## config.mk

```make
export PLATFORM = asap7
export DESIGN_NAME = captura_digitos
export DESIGN_NICKNAME = d
export VERILOG_FILES = /design/src/rtl/teclado_pkg.sv /design/src/rtl/detector_pulsacion.sv /design/src/rtl/captura_digitos.sv
export SDC_FILE = /design/constraint.sdc
export NUM_CORES = 1
export LEC_CHECK = 0
export ABC_AREA = 1
export BUFFER_PORTS_ARGS = -buffer_cell BUFx2_ASAP7_75t_R
export CORE_UTILIZATION = 40
export CORNER = BC
export DETAILED_ROUTE_END_ITERATION = 6
export MAX_ROUTING_LAYER = M5
export PLACE_DENSITY = 0.73
export SLEW_MARGIN = 10
export SYNTH_ARGS = -nofsm -noshare
export SYNTH_HDL_FRONTEND = slang
export SYNTH_SLANG_ARGS = --single-unit
```

## constraint.sdc

```tcl
# times in ps, capacitances in fF
create_clock -name clk -period 170 [get_ports clk]
set_input_delay 25.5 -clock clk [delete_from_list [all_inputs] [get_ports clk]]
set_output_delay 25.5 -clock clk [all_outputs]
set_load 1 [all_outputs]
```

## src/rtl/teclado_pkg.sv

```systemverilog
// Shared keypad definitions: BCD digit and operand types, key codes and the
// key-press FSM states. Also used by the save stage and the adder.
package teclado_pkg;

   localparam int unsigned N_DIG = 4;
   localparam int unsigned CNT_W = 3;

   typedef logic [3:0] bcd_t;
   typedef bcd_t [N_DIG-1:0] operando_t;

   localparam bcd_t MAX_DIGITO   = 4'h9;
   localparam bcd_t TECLA_ENTER  = 4'hA;
   localparam bcd_t TECLA_BORRAR = 4'hB;
   localparam bcd_t TECLA_RETRO  = 4'hC;

   // Key-press FSM states (plain constants so older blocks can share them)
   typedef logic [0:0] estado_tecla_e;
   localparam estado_tecla_e LIBRE    = 1'b0;
   localparam estado_tecla_e RETENIDO = 1'b1;

   // Key codes 0..9 are decimal digits
   function automatic logic es_digito(input bcd_t t);
      return (t <= MAX_DIGITO);
   endfunction

endpackage

```

## src/rtl/detector_pulsacion.sv

```systemverilog
// Press detector: turns the level tecla_valida into a single-cycle accept
// strobe, so a key held for any number of cycles acts exactly once.
//   clk, rst      : clock, synchronous active-high reset
//   tecla_valida  : key held level from the keypad scanner
//   acepta_c      : combinational strobe, high on the edge that accepts a press
module detector_pulsacion
   import teclado_pkg::*;
(
   input  logic clk,
   input  logic rst,
   input  logic tecla_valida,
   output logic acepta_c
);

   estado_tecla_e estado, estado_sig;

   // State register; rst wins even while a key is held
   always_ff @(posedge clk) begin
      if (rst) estado <= LIBRE;
      else     estado <= estado_sig;
   end

   // Next state and accept strobe
   always_comb begin
      estado_sig = estado;
      acepta_c   = 1'b0;
      case (estado)
         LIBRE: begin
            if (tecla_valida) begin
               acepta_c   = 1'b1;
               estado_sig = RETENIDO;
            end
         end
         RETENIDO: begin
            if (!tecla_valida) estado_sig = LIBRE;
         end
         default: estado_sig = LIBRE;
      endcase
   end

endmodule

```

## src/rtl/captura_digitos.sv

```systemverilog
// Keypad entry stage: shifts BCD digits into a 4-digit operand, supports
// clear/backspace, and pulses guardar on enter for the downstream save stage.
//   clk, rst      : clock, synchronous active-high reset
//   tecla         : key code, valid while tecla_valida=1
//   tecla_valida  : key held level
//   rst_dat       : clear request from the save stage
//   numero        : operand, [0] is the least significant digit
//   num_digitos   : digits entered, 0..N_DIG
//   lleno         : num_digitos == N_DIG
//   guardar       : one-cycle pulse after an accepted enter
module captura_digitos
   import teclado_pkg::*;
(
   input  logic                  clk,
   input  logic                  rst,
   input  logic [3:0]            tecla,
   input  logic                  tecla_valida,
   input  logic                  rst_dat,
   output logic [N_DIG-1:0][3:0] numero,
   output logic [2:0]            num_digitos,
   output logic                  lleno,
   output logic                  guardar
);

   logic             acepta_c;
   operando_t        numero_d;
   logic [CNT_W-1:0] cnt_d;
   logic             guardar_d;

   detector_pulsacion u_detector (
      .clk          (clk),
      .rst          (rst),
      .tecla_valida (tecla_valida),
      .acepta_c     (acepta_c)
   );

   assign lleno = (num_digitos == CNT_W'(N_DIG));

   // Key decode; rst_dat overrides the data effect but not the enter pulse
   always_comb begin
      numero_d  = numero;
      cnt_d     = num_digitos;
      guardar_d = 1'b0;
      if (acepta_c) begin
         if (es_digito(tecla)) begin
            if (!lleno) begin
               numero_d = {numero[N_DIG-2:0], tecla};
               cnt_d    = num_digitos + CNT_W'(1);
            end
         end else begin
            case (tecla)
               TECLA_RETRO: begin
                  if (num_digitos != '0) begin
                     numero_d = {4'h0, numero[N_DIG-1:1]};
                     cnt_d    = num_digitos - CNT_W'(1);
                  end
               end
               TECLA_BORRAR: begin
                  numero_d = '0;
                  cnt_d    = '0;
               end
               TECLA_ENTER: guardar_d = 1'b1;
               default: ;
            endcase
         end
      end
      if (rst_dat) begin
         numero_d = '0;
         cnt_d    = '0;
      end
   end

   // Output registers
   always_ff @(posedge clk) begin
      if (rst) begin
         numero      <= '0;
         num_digitos <= '0;
         guardar     <= 1'b0;
      end else begin
         numero      <= numero_d;
         num_digitos <= cnt_d;
         guardar     <= guardar_d;
      end
   end

endmodule
```

==> reports/qor.txt <==
Ys flop type -> DFFHQNx1
Total core area -> 51.2 sq um
Status -> completed
Syn Area/Cell -> 0.127 sq um
Crit-path cells -> NAND2x2, NOR2x2, AOI21x1, NAND2x2, NOR2x2, BUFx6f, NOR2x1, NOR2x1
Final HPWL DP -> 300 um
IR drop worst, VDD -> 3820 uV
Layout Skew -> 3.37 ps
Post-synth top area share -> 0.286
Required @ worst endpoint -> 198 ps
Clock Latency Late Sink -> 36 ps
Clock Path Buffers -> 2
CTS tree -> done
Type of the most critical hold path -> primary input to flop
Final core utilization -> 0.535
Vias in the first global route -> 1,409
Number of fill cells -> 287
Power Dens Cells -> 17,800 nW/um^2
Area contributors post-synth -> DFFHQNx1, NOR2x2, OAI21x1, NOR2x1, OAI22x1
DRT antenna net count -> 0
Crit Path Max Fanout -> 9
Wire per inst -> 1.33 um
Synth Warn # -> 1
DRT Pass-1 Iters -> 3
Routed vias/inst -> 5.27
Die H -> 9.32 um
CP Launch Type -> flop
Ant diodes -> 0
Synthesized Nets -> 177
Placer congestion estimate -> 0.526
Synth unique cells -> 22
Max-slew headroom -> 0.881
WP buf/inv -> 1
Setup TNS -> 0 ps
Max Slew Vio Count -> 0
Site Rows -> 26
Initial Util -> 0.419
Gr usage total -> 0.0719
H-tree levels -> 1
WS Path Type -> flop to flop
Crit path time final -> 169 ps
Drt initial violations -> 4
Largest net degree at the start of global routing -> 20
Post-Syn Instances -> 169
CP max stage delay -> 48 ps
Seq cells post-synth -> 21
First-pass GRT wire length -> 627 um
Area Overhead vs Synth -> 27.6%
Max_cap viols -> 0
Fmax -> 5920 MHz
CTS Root Cell -> BUFx2
Placed cell count -> 267
Total power -> 487 uW
RSZ-0062 raised after global routing -> true
# clock sinks -> 21
CP endpoint kind -> flop
GR Overflow Total -> 0
DR DRC count -> 0
CP max-delay cell -> DFFHQNx1
I/O pin count -> 29
Seq/Total Area, Yosys -> 0.286
Cell Area, Synth -> 21.4 sq um
DIE WIDTH -> 9.32 um
Worst path arrival time -> 197 ps
Ratio of cells with drive above 1 in the final layout -> 0.459
CTS Buf Count -> 3
Post-synth top area cell -> DFFHQNx1
Worst slew pin tran -> 37.9 ps
Die area -> 86.9 sq um
WHS -> 7.99 ps
Delay-heaviest family, CP -> simple AND/OR/NAND/NOR gates
Reg clk slew, reported paths -> 28 ps
Nets -> 229
Drt total wl -> 361 um
Final Non-Filler Cells -> 272
# port buffers -> 28
Final setup fails -> 0
Period utilization -> 0.993
Leakage -> 17.1 nW
Async S/R FF share, synth -> 0
Vias -> 1,434
Final hold violations -> 0
Postcts setup bufs -> 0
==> synthesized netlist by cell type (all sizes together), types with 3 or more instances <==
cell,number
NOR2,48
INV,33
OAI21,22
DFFHQN,21
OAI22,12
NAND2,8
AND2,7
BUF,7
AOI21,3
NAND3,3
XOR2,3
==> sequential cells by signal, summed over array words and instances, names as in the netlist <==
register           flops
num_digitos            3
guardar                1
u_detector.estado      1
numero                16
==> worst register-to-register path: stages (launching register included) <==
cell      delay, ps
DFFHQNx1         48
NAND2x2          21
NOR2x2           11
AOI21x1          16
NAND2x2          10
NOR2x2           11
BUFx6f           20
NOR2x1           15
NOR2x1            9
==> final timing paths <==
check / depth (start not counted) / start / endpoint / slack [ps]
setup reg to reg: 8 / num_digitos[0] / numero[10] / 1
hold reg to reg: 3 / numero[11] / numero[7] / 51
setup / recovery: 8 / num_digitos[0] / numero[10] / 1
hold / removal: 3 / rst / u_detector.estado / 8
==> through the flow <==
stage	cell area, sq um	setup WS [ps]
global placement	26.8	-0.638
CTS	27.3	1.58
floorplan	21.6	-15.6
detailed placement	26.8	-2.34
global route	27.4	-2.94
finish	27.4	1.14
==> layer usage <==
metal | global-route usage | wire (um) | vias to the layer above
M3 | 0.105 | 165 | 54
M1 | - | - | 623
M7 | - | 0 | -
M4 | 0.0122 | 17 | 21
M2 | 0.128 | 161 | 736
M6 | - | 0 | 0
M5 | 0.0245 | 17 | 0
==> cell usage in the layout, fill, tap and decap left out, types with 2 or more instances in the layout <==
| cell | synthesis | final |
|---|---|---|
| AND2x2 | 7 | 7 |
| AOI21x1 | 3 | 3 |
| BUFx2 | 2 | 32 |
| BUFx3 | 2 | 19 |
| BUFx6f | 1 | 6 |
| DFFHQNx1 | 21 | 20 |
| INVx1 | 31 | 30 |
| INVx2 | 1 | 2 |
| NAND2x1 | 5 | 4 |
| NAND2x2 | 3 | 4 |
| NAND3x1 | 2 | 2 |
| NOR2x1 | 25 | 24 |
| NOR2x2 | 23 | 24 |
| OAI21x1 | 22 | 22 |
| OAI22x1 | 12 | 12 |
| XOR2x2 | 3 | 3 |
==> layout make-up <==
type / instances / area, sq um / share of cell area
Clock buffer: 4 / 0.452 / 0.0165
Sequential cell: 21 / 6.14 / 0.224
Timing Repair Buffer: 54 / 4.65 / 0.170
Tap cell: 52 / 1.52 / 0.0554
Multi-Input combinational cell: 108 / 13.1 / 0.479
Inverter: 33 / 1.50 / 0.0549
==> where the power goes <==
group          total (mW)  internal (mW)  switching (mW)
logic               0.158         0.0647          0.0931
registers           0.201          0.195         0.00639
clock network       0.127         0.0640          0.0634
total               0.487          0.324           0.163
==> cell families after synthesis <==
kind of cell | Yosys count | share of synthesized area
simple gates | 67 | 0.362
buf+inv | 40 | 0.109
compound gates | 38 | 0.222
flops | 21 | 0.286
xor+xnor | 3 | 0.0224
==> repair_timing <==
item | CTS | global route
endpoints found under the setup margin | 0 | 19
resized for setup | 0 | 2
hold buffers | 1 | 0
hold endpoints to repair | 1 | 0
No activity file was read; power rests on OpenSTA's default activity.
